## src/rtl/ext_pkg.sv

```systemverilog
// Extension mode codes and the shared immediate-extension function used by
// the operand pipeline.
package ext_pkg;

    localparam logic [1:0] EXT_ZERO   = 2'b00;
    localparam logic [1:0] EXT_SIGN   = 2'b01;
    localparam logic [1:0] EXT_LUI    = 2'b10;
    localparam logic [1:0] EXT_BRANCH = 2'b11;

    // Widest result the function can produce; callers truncate to their OUT_W.
    localparam int EXT_MAX_W = 64;

    function automatic logic [EXT_MAX_W-1:0] ext_calc(
        input logic [1:0]           mode,
        input logic [EXT_MAX_W-1:0] ime,
        input int                   in_w,
        input int                   out_w
    );
        logic [EXT_MAX_W-1:0] zx;
        logic [EXT_MAX_W-1:0] sx;
        logic                 sgn;
        sgn = 1'b0;
        for (int i = 0; i < EXT_MAX_W; i++) begin
            if (i == in_w - 1) sgn = ime[i];
        end
        for (int i = 0; i < EXT_MAX_W; i++) begin
            zx[i] = (i < in_w) ? ime[i] : 1'b0;
            sx[i] = (i < in_w) ? ime[i] : sgn;
        end
        case (mode)
            EXT_ZERO: ext_calc = zx;
            EXT_SIGN: ext_calc = sx;
            EXT_LUI:  ext_calc = zx << (out_w - in_w);
            default:  ext_calc = sx << 2;
        endcase
    endfunction

endpackage

```

## src/rtl/ext_stage.sv

```systemverilog
// One valid/data slice of the immediate pipeline; data only moves with a
// valid entry so the last stage holds its value once the pipe drains.
module ext_stage #(
    parameter int W = 32
) (
    input  logic         clk_i,
    input  logic         rst_i,
    input  logic         clr_i,
    input  logic         load_i,
    input  logic         vld_i,
    input  logic [W-1:0] data_i,
    output logic         vld_o,
    output logic [W-1:0] data_o
);

    logic         vld_q;
    logic         vld_d;
    logic [W-1:0] data_q;
    logic [W-1:0] data_d;

    always_comb begin
        vld_d  = vld_q;
        data_d = data_q;
        if (clr_i) begin
            vld_d = 1'b0;
        end else if (load_i) begin
            vld_d = vld_i;
            if (vld_i) data_d = data_i;
        end
    end

    always_ff @(posedge clk_i) begin
        if (rst_i) begin
            vld_q  <= 1'b0;
            data_q <= '0;
        end else begin
            vld_q  <= vld_d;
            data_q <= data_d;
        end
    end

    assign vld_o  = vld_q;
    assign data_o = data_q;

endmodule

```

## src/rtl/imm_extend_pipe.sv

```systemverilog
// Immediate extender feeding the ALU-B / PC-adder muxes through a DEPTH-stage
// valid/ready pipeline with flush.
module imm_extend_pipe
    import ext_pkg::*;
#(
    parameter int IN_W  = 16,
    parameter int OUT_W = 32,
    parameter int DEPTH = 2
) (
    input  logic             CLK,
    input  logic             Reset,
    input  logic             Flush,
    input  logic [1:0]       ExtMode,
    input  logic [IN_W-1:0]  ime,
    input  logic             in_valid,
    output logic             in_ready,
    output logic [OUT_W-1:0] exten,
    output logic             out_valid,
    input  logic             out_ready
);

    logic [DEPTH:0]   load;
    logic [DEPTH-1:0] vld;
    logic [OUT_W-1:0] data [DEPTH];
    logic [OUT_W-1:0] ext_d;

    assign ext_d = OUT_W'(ext_calc(ExtMode, EXT_MAX_W'(ime), IN_W, OUT_W));

    // Ready chain: a stage can load when empty or when the stage ahead moves.
    always_comb begin
        load        = '0;
        load[DEPTH] = out_ready;
        for (int k = DEPTH - 1; k >= 0; k--) begin
            load[k] = !vld[k] || load[k+1];
        end
    end

    assign in_ready = load[0] && !Flush && !Reset;

    for (genvar k = 0; k < DEPTH; k++) begin : g_stage
        logic             vld_in;
        logic [OUT_W-1:0] data_in;
        if (k == 0) begin : g_head
            assign vld_in  = in_valid && in_ready;
            assign data_in = ext_d;
        end else begin : g_tail
            assign vld_in  = vld[k-1];
            assign data_in = data[k-1];
        end
        ext_stage #(.W(OUT_W)) u_stage (
            .clk_i  (CLK),
            .rst_i  (Reset),
            .clr_i  (Flush),
            .load_i (load[k]),
            .vld_i  (vld_in),
            .data_i (data_in),
            .vld_o  (vld[k]),
            .data_o (data[k])
        );
    end

    assign exten     = data[DEPTH-1];
    assign out_valid = vld[DEPTH-1];

endmodule

```

## config.mk

```make
export PLATFORM = ihp-sg13g2
export DESIGN_NAME = imm_extend_pipe
export DESIGN_NICKNAME = d
export VERILOG_FILES = /design/src/rtl/ext_pkg.sv /design/src/rtl/ext_stage.sv /design/src/rtl/imm_extend_pipe.sv
export SDC_FILE = /design/constraint.sdc
export NUM_CORES = 1
export LEC_CHECK = 0
export BUFFER_PORTS_ARGS = -buffer_cell sg13g2_buf_4
export CAP_MARGIN = 20
export CORE_MARGIN = 18
export CORE_UTILIZATION = 35
export DETAILED_ROUTE_END_ITERATION = 7
export MAX_ROUTING_LAYER = Metal4
export PLACE_DENSITY_LB_ADDON = 0.05
export REMOVE_ABC_BUFFERS = 1
export SYNTH_ARGS = -nofsm -noshare
export SYNTH_HDL_FRONTEND = slang
export SYNTH_SLANG_ARGS = --single-unit
```

## constraint.sdc

```tcl
create_clock -name CLK -period 1.79 [get_ports CLK]
set_input_delay 0 -clock CLK [delete_from_list [all_inputs] [get_ports CLK]]
set_output_delay 0 -clock CLK [all_outputs]
set_load 0.02 [all_outputs]
```

; ---- Yosys cells after proc, flatten, opt, wreduce, memory -nomap -nowiden
; Index checks and enable logic that the tools add are counted.
[word_totals]
inputBits = 23
reg_bits = 66
romBits = 0
mem_count = 0
word_cells = 21
mem_bits_rw = 0
latch_bits = 0
out_inout_bits = 34
[op_classes]
n_reduce_logical = 13
bitwise = 1
n_lt_le_gt_ge = 0
n_mul = 0
n_div = 0
mux = 1
eq_ne = 2
shift = 0
n_addsub = 0
[ops]
columns = op, count
row1 = one-hot mux 32 bit (3 select lines), 1
row2 = AND reduction 3 bit, 2
row3 = logical NOT 1 bit, 4
row4 = logical AND 1 bit, 3
row5 = equality test 2 x 1 -> 1 bit (second input constant), 1
row6 = equality test 2 bit (second input constant), 1
row7 = logical NOT 2 bit, 1
row8 = logical OR 1 bit, 2
row9 = OR reduction 2 bit, 1
row10 = inverter 1 bit, 1

; ---- Depth between registers and ports, before layout
; Gate-level depths: netlist (run 1).
[depth]
depth_word = 7
depth_mapped = 6
ltp_nobuf = 4

; ---- Hierarchy
; Synthesis (run 1) repeated with hierarchy kept, for this count alone.
[unflattened]
cells_unflattened = 354
area_unflattened_um2 = 6713.3
[modules_own_cells]
columns = module, instances, area_per_inst_um2, seq_area_each_um2, cells_each
row1 = ext_stage, 2, 2977.4, 1616.6, 145
row2 = imm_extend_pipe, 1, 758.4, 0.0, 64

; ---- Worst setup path after synthesis (run 1)
; Ideal clock, no wire load.
[synth_timing]
kind = reg2reg
from = register g_stage[1].u_stage.vld_q
to = register g_stage[0].u_stage.data_q[11]
n_path_buf = 2
period_less_slack_ps = 901
arrival_time_ps = 770
path_stages_with_launch = 7
t_required_ps = 1659
path_slack_ps = 889
setup_ps = 131
path_cell_list = dfrbpq_1 > nand3b_1 > and3_1 > buf_8 > buf_8 > nor2_1 > nor3_2
[synth_between]
elab_chain_len = 7
[synth_lines]
columns = element, line
row1 = start: declaration, ext_stage.sv:16  ; logic vld_q;
row2 = start signal: assignment, ext_stage.sv:37  ; vld_q <= vld_d;
row3 = logical NOT 1 bit (*), imm_extend_pipe.sv:34  ; load[k] = !vld[k] || load[k+1];
row4 = logical OR 1 bit (*) (2 in series), imm_extend_pipe.sv:34
row5 = logical AND 1 bit (2 in series), imm_extend_pipe.sv:38  ; assign in_ready = load[0] && !Flush && !Reset;
row6 = logical AND 1 bit, imm_extend_pipe.sv:44  ; assign vld_in = in_valid && in_ready;
row7 = AND reduction 3 bit (no line) (*), n/a
row8 = end signal: assignment, ext_stage.sv:38  ; data_q <= data_d;
row9 = end: declaration, ext_stage.sv:18  ; logic [W-1:0] data_q;
; Every way passes the cells marked *; elsewhere a longest branch is shown, timed or not.
; A chain may end at the register's enable or synchronous reset.

; ---- Worst setup path in the final report (run 1)
[layout_timing]
from = register g_stage[1].u_stage.vld_q
to = register g_stage[0].u_stage.data_q[13]
; Same word-level chain as after synthesis.

==> results of run 1 <==
path summary, 6_finish.rpt:
path / start / end / slack (ps) / cells past startpoint
max: g_stage[1].u_stage.vld_o / g_stage[0].u_stage.data_o[13] / 330 / 6
min: in_valid / g_stage[0].u_stage.data_o[14] / 20 / 4
max reg2reg: g_stage[1].u_stage.vld_o / g_stage[0].u_stage.data_o[13] / 330 / 6
min reg2reg: g_stage[0].u_stage.data_o[18] / g_stage[1].u_stage.data_o[18] / 300 / 2
layout make-up:
type	count	area share
Sequential cell	66	0.4117
Multi-Input combinational cell	209	0.2676
Timing Repair Buffer	124	0.1992
Tie cell	66	0.06100
Clock buffer	17	0.04991
Clock inverter	14	0.009704
Inverter	1	0.0009242
worst max-delay path, cell delays in order, from the launching register on:
cell and delay (ps):
dfrbpq_1 190, nand3b_1 90, nand3_1 300, buf_1 210, a221oi_1 110, dlygate4sd3_1 410, nor3_2 30
metal layers:
layer   wire length (um)  GRT usage  vias up
Metal2              5822     0.1393     1171
Metal1                 -          -     1424
Metal3              4988    0.09837       21
Metal5                 0          -        -
Metal4               153          0        0
kinds of logic (layout without fill, tap and decap cells):
group / count (synthesis) / count (layout) / share of synthesized area
AOI/OAI and AO/OA: 65 / 65 / 0.1273
buffers and inverters: 31 / 156 / 0.09023
DFF: 66 / 66 / 0.5507
muxes: 1 / 1 / 0.003090
other: 1 / 66 / 0.001236
and+or+nand+nor: 143 / 143 / 0.2274
registers in the layout (all words and copies together) (netlist names):
register                count
g_stage.u_stage.data_o     64
g_stage.u_stage.vld_o       2
stage by stage:
step	hold WS, ps	setup WS, ps	area (um^2)
after detailed placement	212.5	564.5	6927
after CTS	15.86	326.2	7853
after floorplan	52.72	446.9	5821
after global placement	210.1	601.6	6927
after global routing	41.33	210.4	7853
final	23.09	329.3	7853
layout by cell type (no fill, tap or decap):
cell           instances
nand2_1               67
dfrbpq_1              66
tiehi                 66
buf_4                 57
buf_1                 38
a21oi_1               35
nor2_1                30
a221oi_1              29
dlygate4sd3_1         28
nor3_2                27
buf_8                 16
inv_1                 14
and2_1                 3
nand3_1                3
nor2_2                 2
nor2b_1                2
nor2b_2                2
nand2b_1               2
nor3_1                 2
buf_2                  2
nand3b_1               1
and3_1                 1
inv_2                  1
mux2_1                 1
o21ai_1                1
or2_1                  1
power by group:
part	switching (mW)	internal, mW	total [mW]
clock network	0.434	0.696	1.13
logic	0.115	0.0983	0.213
registers	0.0119	2.04	2.05
==> run metrics, run 1 <==
area leader, netlist=dfrbpq_1; pwr dens=432.6 nW/um^2; Root Driver=buf_4; Clk Latency, worst-skew pair=330 ps; Final setup viols=0; Synth cell types=25; via density per instance=5.264; postcts setup bufs=0; Post-Synthesis Cells=307; worst relative slew slack=0.8740; die area=27,400 um^2; Total Wirelength=10.97 mm; period utilization=0.8160; Routed Antenna Nets=0; io pins=57; Final Power=3.397 mW; number of global-route vias before repair=2,899; area grow syn2layout=33.75%; ant diodes=0; worst slew pin tran=315.8 ps; Num CTS Buffers=17; Cell Rows=34; mapped cell area=5871 um^2; tap cells=0; leakage=587.8 nW; Placed Cells=438; Final Max Tran Viols=0; clk_skew=3.100 ps; yosys warns=1; GRT Overall Usage=0.08091; Synth Flop Type=dfrbpq_1; nets@finish=508; initial antenna violation count=0; WL/cell=22.06 um; Worst Setup Start Kind=flip-flop; Max FO, Critical Path=8; area of the multi-input gates=2101 um^2; PostCTS Resize Cnt=0; total number of vias=2,616; gr ovfl total=0; Die X=165.5 um; Reg area=3233 um^2; CTS tree=done; HPWL after DPL=8.438 mm; top-area cell type share of the netlist area=0.5507; Initial DRC Count=129; top cells by area, synth=dfrbpq_1 (55%), nand2_1 (8.3%), nor3_2 (7.5%); status=finished with violations; CTS sink count=66; Max-Cap Viols=0; flops & latches, synth=66; die height=165.5 um; critical path type=flip-flop to flip-flop; post-route setup TNS=0 ps; initial core utilization=0.3538; f_max=684.6 MHz; total core area=16,590 um^2; port buffer count=56; crit path DAT=1670 ps; Final Wtd Congestion=0.5998; first drt pass iteration count=4; Final min period=1461 ps; WP data required=2000 ps; unrepaired setup endpoints after global routing=false; Util after Layout=0.4732; Worst-path clk slew=30 ps; ratio of cells with drive above 1 in the final layout=0.2153; maximum vdd drop=0.01281 V; most frequent cell after synthesis=nand2_1; hold crit path type=input port to flip-flop; kind of end point of the critical path=flip-flop; Final Hold Vio Count=0; worst-case clock buffer depth=2; max-fanout violation count=1; CTS Hold Bufs=28; Post-route DRC=0; Avg Cell Area, Syn=19.13 um^2; violated checks=max-fanout violations; Seq/Total Area, Yosys=0.5507; commonest cells in the netlist=nand2_1 (67), dfrbpq_1 (66), a21oi_1 (35); Final Non-Filler Cells=497; largest net degree at the start of global routing=17; fillcell total=1,018; global-route wire length before repair=17.71 mm; # H-tree levels=4
No activity file was read; power rests on OpenSTA's default activity.
==> inputs of run 2 (changes only) <==
--- a/config.mk
+++ b/config.mk
@@ -5,6 +5,7 @@
 export SDC_FILE = /design/constraint.sdc
 export NUM_CORES = 1
 export LEC_CHECK = 0
+export ABC_AREA = 1
 export BUFFER_PORTS_ARGS = -buffer_cell sg13g2_buf_4
 export CAP_MARGIN = 20
 export CORE_MARGIN = 18
==> constraint.sdc (replaced) <==
create_clock -name CLK -period 1.3 [get_ports CLK]
set_input_delay 0 -clock CLK [delete_from_list [all_inputs] [get_ports CLK]]
set_output_delay 0 -clock CLK [all_outputs]
set_load 0.02 [all_outputs]
==> run 2 against run 1 <==
Compared with the run above: the flow still finishes with violations (max-fanout violations); register-to-register slack got worse by 99 ps; via count up 12%; critical path depth increased by 3; largest power group unchanged; highest routed layer unchanged.
==> run metrics, run 2 <==
Placed Cells=579 (+32%); Final Non-Filler Cells=632 (+27%); post-route setup TNS=0 ps (unchanged); total number of vias=2,925 (+12%); area grow syn2layout=33.65% (about the same); pre-CTS setup slack=217.8 ps (-346.6 ps); status=finished with violations; Initial DRC Count=89 (-31%); kind of end point of the critical path=flip-flop; CTS tree=done; Final setup viols=0 (unchanged); Synth cell types=18 (-28%); die area=29,010 um^2 (+5.9%); Worst Setup Start Kind=input port; Avg Cell Area, Syn=14.75 um^2 (-23%); critical path type=input port to flip-flop; top cells by area, synth=dfrbpq_1 (51%), a21oi_1 (7.3%), inv_1 (7.1%); hold crit path type=input port to flip-flop; clk_skew=5.549 ps (+2.449 ps); initial core utilization=0.3564 (+0.002559); leakage=626.4 nW (+6.6%); CTS sink count=66 (unchanged); Worst-path clk slew=30 ps (about the same); Num CTS Buffers=17 (unchanged); Final Hold Vio Count=0 (unchanged); ratio of cells with drive above 1 in the final layout=0.1962 (-0.01909); WP data required=1510 ps (-490 ps); WL/cell=17.85 um (-19%); CP Buf/Inv Count=5 (+3); io pins=57 (unchanged); Final Max Tran Viols=0 (unchanged); Die X=170.3 um (+2.9%); area leader, netlist=dfrbpq_1; top-area cell type share of the netlist area=0.5121 (-0.03861); fillcell total=1,097 (+7.8%); Seq/Total Area, Yosys=0.5121 (-0.03861); Max FO, Critical Path=8 (unchanged); pwr dens=576.3 nW/um^2 (+33%); maximum vdd drop=0.007832 V (-39%); via density per instance=4.628 (-12%); Final min period=1200 ps; port buffer count=56 (unchanged); Final Power=4.864 mW (+43%); tap cells=0 (unchanged); Worst path slowest cell=dlygate4sd3_1; HPWL after DPL=8.688 mm (+3.0%); most frequent cells in the layout=inv_1 (96), dfrbpq_1 (66), tiehi (66); nets@finish=643 (+27%); violated checks=max-fanout violations; flops & latches, synth=66 (unchanged); most frequent cell after synthesis=inv_1; Clk Latency, worst-skew pair=330 ps (about the same); first drt pass iteration count=4 (unchanged); Util after Layout=0.4763 (+0.003081); Reg area=3233 um^2 (unchanged); unrepaired setup endpoints after global routing=false; Post-route DRC=0 (unchanged); GRT Overall Usage=0.07785 (-0.003061); worst-case clock buffer depth=2 (unchanged); # H-tree levels=4 (unchanged); largest net degree at the start of global routing=17 (unchanged); initial antenna violation count=0 (unchanged); area of the multi-input gates=2217 um^2 (+5.5%); period utilization=0.9231; worst-path cell chain=dlygate4sd3_1 > buf_4 > nand2_1 > inv_1 > buf_2 > a21oi_1 > dlygate4sd3_1 > nand2_1 > nor2b_1; Root Driver=buf_4; Top delay family on crit path=buffers and inverters; crit path DAT=1410 ps (-260 ps); Max-Cap Viols=0 (unchanged); post-route setup slack=99.91 ps (-229.4 ps); yosys warns=1 (unchanged); postcts setup bufs=0 (unchanged); number of global-route vias before repair=3,136 (+8.2%); global-route wire length before repair=18.33 mm (+3.5%); Final Wtd Congestion=0.6115 (+2.0%); total core area=17,720 um^2 (+6.8%); worst relative slew slack=0.9146 (+0.04051); Total Wirelength=11.28 mm (+2.9%); mapped cell area=6314 um^2 (+7.5%); Post-Synthesis Cells=428 (+39%); Routed Antenna Nets=0 (unchanged); worst slew pin tran=214.3 ps (-101.6 ps); ant diodes=0 (unchanged); max-fanout violation count=1 (unchanged); Cell Rows=35 (+2.9%); die height=170.3 um (+2.9%); gr ovfl total=0 (unchanged); commonest non-fill, non-tap cell in the layout=inv_1; Synth Flop Type=dfrbpq_1; CP max stage delay=390 ps (-20 ps); number of flip-flops in the largest register=64 (unchanged); commonest cells in the netlist=inv_1 (82), dfrbpq_1 (66), nand2_1 (60); f_max=833.3 MHz
[run 2: cell types whose count changed in the layout (fill, tap and decap cells not counted), moves of 3 or more]
cell           delta
inv_1            +82
o21ai_1          +43
a221oi_1         -29
nand2_2          +28
nor3_2           -27
a21oi_1          +16
nor2b_1          +16
nor2_2           +13
buf_1             +9
nand2_1           -7
dlygate4sd3_1     -6
and2_1            -3
buf_2             +3
nor2_1            +3
[run 2: final timing paths]
| check | startpoint | endpoint | slack [ps] | depth (start not counted) |
|---|---|---|---|---|
| max | ExtMode[0] | g_stage[0].u_stage.data_o[8] | 100 | 9 |
| min | ExtMode[1] | g_stage[0].u_stage.data_o[31] | 20 | 4 |
| max reg2reg | g_stage[1].u_stage.vld_o | g_stage[0].u_stage.data_o[4] | 230 | 7 |
| min reg2reg | g_stage[1].u_stage.data_o[6] | g_stage[1].u_stage.data_o[6] | 290 | 2 |
[run 2: metrics by stage]
step / instance area [um^2] / hold slack, ps
final: 8439 / 16.83
after global routing: 8439 / 16.97
after CTS: 8437 / 4.259
after detailed placement: 7610 / 211.8
after global placement: 7595 / 215.2
after floorplan: 6398 / 127.3
[run 2: logic make-up (layout without fill, tap and decap cells)]
kind of cell	count (synthesis)	after routing	share of synthesized area
DFF	66	66	0.5121
buffers and inverters	107	246	0.1356
AOI/OAI and AO/OA	95	95	0.1365
and+or+nand+nor	159	159	0.2147
other	1	66	0.001149
[run 2: layout make-up]
cell class,count,area share
sequential,66,0.3831
tie,66,0.05676
clock buffer,17,0.04644
timing repair buffer,131,0.1864
multi-input combinational,254,0.2627
clock inverter,14,0.009030
inverter,84,0.05547
[run 2: repair_timing]
| item | in CTS | in global routing |
|---|---|---|
| endpoints found under the setup margin | 0 | 1 |
| hold endpoints to repair | 30 | 0 |
| hold buffers | 22 | 0 |
| gates resized for setup | 0 | 1 |
[run 2: worst register-to-register path, delay by kind of cell (launching register included)]
kind | cells | stage delay (ps)
buffers and inverters | 2 | 420
and+or+nand+nor | 5 | 350
DFF | 1 | 200
[run 2: routing by layer]
layer | vias to the layer above | wire length (um) | track usage
Metal5 | - | 0 | -
Metal4 | 0 | 307 | 0
Metal3 | 40 | 4935 | 0.09100
Metal2 | 1204 | 6041 | 0.1386
Metal1 | 1681 | - | -
[run 2: power breakdown]
group,switching (mW),internal (mW)
clock,0.606,0.958
combinational,0.226,0.195
sequential,0.0257,2.85
==> inputs of run 3 (changes only) <==
--- a/config.mk
+++ b/config.mk
@@ -11,7 +11,6 @@
 export CORE_MARGIN = 18
 export CORE_UTILIZATION = 35
 export DETAILED_ROUTE_END_ITERATION = 7
-export MAX_ROUTING_LAYER = Metal4
 export PLACE_DENSITY_LB_ADDON = 0.05
 export REMOVE_ABC_BUFFERS = 1
 export SYNTH_ARGS = -nofsm -noshare
==> constraint.sdc (replaced) <==
create_clock -name CLK -period 1.3 [get_ports CLK]
set_input_delay 0 -clock CLK [delete_from_list [all_inputs] [get_ports CLK]]
set_output_delay 0 -clock CLK [all_outputs]
set_load 0.05 [all_outputs]
==> run 3 against run 2 <==
Compared with the run above: the run still ends with max-fanout violations unresolved; global-route usage fell by 2.2 points; clock skew fell by 0.57 ps; via count rose by 1.2%; setup slack improved by 0.59 ps; cell count did not move; utilization did not move; highest routed layer is now Metal5; largest power group unchanged; total power rose by 0.84%; design area did not move; first-iteration DRC count fell by 4.5%; routed wire length rose by 0.19%; non-clock buffer count did not move; critical endpoint unchanged.
==> run metrics, run 3 (synthesis results as in run 2) <==
switch share=0.1830 (+0.006649); die area=29,010 um^2 (unchanged); number of flip-flops in the largest register=64 (unchanged); HP Start=Flush; WP data required=1510 ps (about the same); Final Max Tran Viols=0 (unchanged); Initial DRC Count=85 (-4.5%); sequential share of power=0.587 (-0.005); Worst Setup Start Kind=input port; WL/cell=17.89 um (+0.19%); critical path type=input port to flip-flop; most frequent cells in the layout=inv_1 (96), dfrbpq_1 (66), tiehi (66); hold crit path type=input port to flip-flop; Num CTS Buffers=17 (unchanged); io pins=57 (unchanged); post-route setup slack=100.5 ps (+0.5865 ps); Die X=170.3 um (unchanged); worst-case clock buffer depth=2 (unchanged); total number of vias=2,960 (+1.2%); CP max stage delay=390 ps (about the same); area grow syn2layout=33.65% (unchanged); GRT Overall Usage=0.05612 (-0.02173); Worst Setup SP=ExtMode[0]; number of global-route vias before repair=3,104 (-1.0%); violated checks=max-fanout violations; Post-route DRC=0 (unchanged); largest net degree at the start of global routing=17 (unchanged); CTS sink count=66 (unchanged); ant diodes=0 (unchanged); via density per instance=4.684 (+1.2%); R2R cell count=7 (unchanged); initial antenna violation count=0 (unchanged); gr ovfl total=0 (unchanged); Max FO, Critical Path=8 (unchanged); Worst R2R Setup Slack=240 ps (about the same); worst-path cell chain=dlygate4sd3_1 > buf_4 > nand2_1 > inv_1 > buf_2 > a21oi_1 > dlygate4sd3_1 > nand2_1 > nor2b_1; nets@finish=643 (unchanged); HPWL after DPL=8.688 mm (unchanged); Final setup viols=0 (unchanged); unrepaired setup endpoints after global routing=false; Cell Rows=35 (unchanged); worst slew pin tran=220.0 ps (+5.709 ps); worst hold slack=14.33 ps (-2.502 ps); tap cells=0 (unchanged); crit path DAT=1410 ps (about the same); hold endpoint=g_stage[0].u_stage.data_o[0]; Clock Power Share=0.319 (-0.003); ratio of cells with drive above 1 in the final layout=0.1962 (unchanged); pre-CTS setup slack=217.8 ps (unchanged); status=finished with violations; CTS tree=done; maximum vdd drop=0.007943 V (+1.4%); hold depth=5 (+1); port buffer count=56 (unchanged); leakage=626.4 nW (unchanged); total core area=17,720 um^2 (unchanged); Post-DP Area=7610 um^2 (unchanged); Util after Layout=0.4763 (unchanged); Final Wtd Congestion=0.4939 (-19%); power share of the combinational group=0.094 (+0.008); kind of end point of the critical path=flip-flop; worst relative slew slack=0.9123 (-0.002276); clk_skew=4.977 ps (-0.5714 ps); pwr dens=581.2 nW/um^2 (+0.84%); period utilization=0.9227 (about the same); f_max=833.7 MHz (about the same); capture point of the worst reg-to-reg path=g_stage[0].u_stage.data_o[4]; Worst-path clk slew=30 ps (about the same); Max-Cap Viols=0 (unchanged); Final Hold Vio Count=0 (unchanged); Finished Cell Area=8439 um^2 (unchanged); Int Power=4.007 mW (about the same); initial core utilization=0.3564 (unchanged); Routed Antenna Nets=0 (unchanged); Worst path slowest cell=dlygate4sd3_1; post-route setup TNS=0 ps (unchanged); commonest non-fill, non-tap cell in the layout=inv_1; # H-tree levels=4 (unchanged); first drt pass iteration count=4 (unchanged); die height=170.3 um (unchanged); global-route wire length before repair=18.30 mm (-0.20%); Switch Pwr=0.8973 mW (+4.6%); worst r2r src=g_stage[1].u_stage.vld_o; Total Wirelength=11.31 mm (+0.19%); Final min period=1200 ps (-0.5865 ps); Root Driver=buf_4; Clk Latency, worst-skew pair=330 ps (about the same); max-fanout violation count=1 (unchanged); postcts setup bufs=0 (unchanged)
run 3: cell counts in the layout (fill, tap and decap cells not counted):
No cell type changed its count.
run 3: final cells by class:
class / instances / area, um^2
Clock buffer: 17 / 391.9
Clock inverter: 14 / 76.20
Fill cell: 1097 / 9279
Inverter: 84 / 468.1
Multi-Input combinational cell: 254 / 2217
Sequential cell: 66 / 3233
Tie cell: 66 / 479.0
Timing Repair Buffer: 131 / 1573
run 3: through the flow:
stage / cells / power, mW
floorplan: 470 / 3.169
global placement: 577 / 3.323
detailed placement: 579 / 3.326
CTS: 632 / 4.962
global route: 632 / 5.105
finish: 632 / 4.905
run 3: worst max-delay path by stage:
| stage | end | slack, ps | cells past startpoint |
|---|---|---|---|
| CTS | g_stage[0].u_stage.data_o[8] | 80 | 9 |
| global placement | g_stage[0].u_stage.data_o[4] | 270 | 7 |
| floorplan | g_stage[0].u_stage.data_o[17] | -820 | 4 |
| finish | g_stage[0].u_stage.data_o[8] | 100 | 9 |
| detailed placement | g_stage[1].u_stage.data_o[23] | 220 | 8 |
| global route | g_stage[0].u_stage.data_o[8] | 50 | 9 |
run 3: repair_timing:
action,4_1_cts,5_1_grt
hold buffers,22,0
setup endpoints to repair,0,1
resized for setup,0,1
endpoints found under the hold margin,30,0
run 3: worst max-delay path: cells and delay by family:
family	cells	cell delay (ps)
AOI/OAI and AO/OA	1	80
buffers and inverters	5	1130
and+or+nand+nor	3	200
run 3: power groups by stage:
stage	logic, mW	registers (mW)	clock network, mW
after floorplan	0.214	2.96	0
after global placement	0.417	2.91	0
after detailed placement	0.419	2.91	0
after CTS	0.462	2.88	1.62
after global routing	0.512	2.88	1.71
final	0.460	2.88	1.57
run 3: metal layers:
metal   wire length, um  vias to the layer above  global-route usage
Metal1                -                     1681                   -
Metal4              226                        2                   0
Metal2             6112                     1230              0.1386
Metal3             4961                       47             0.09112
Metal5                5                        -                   0
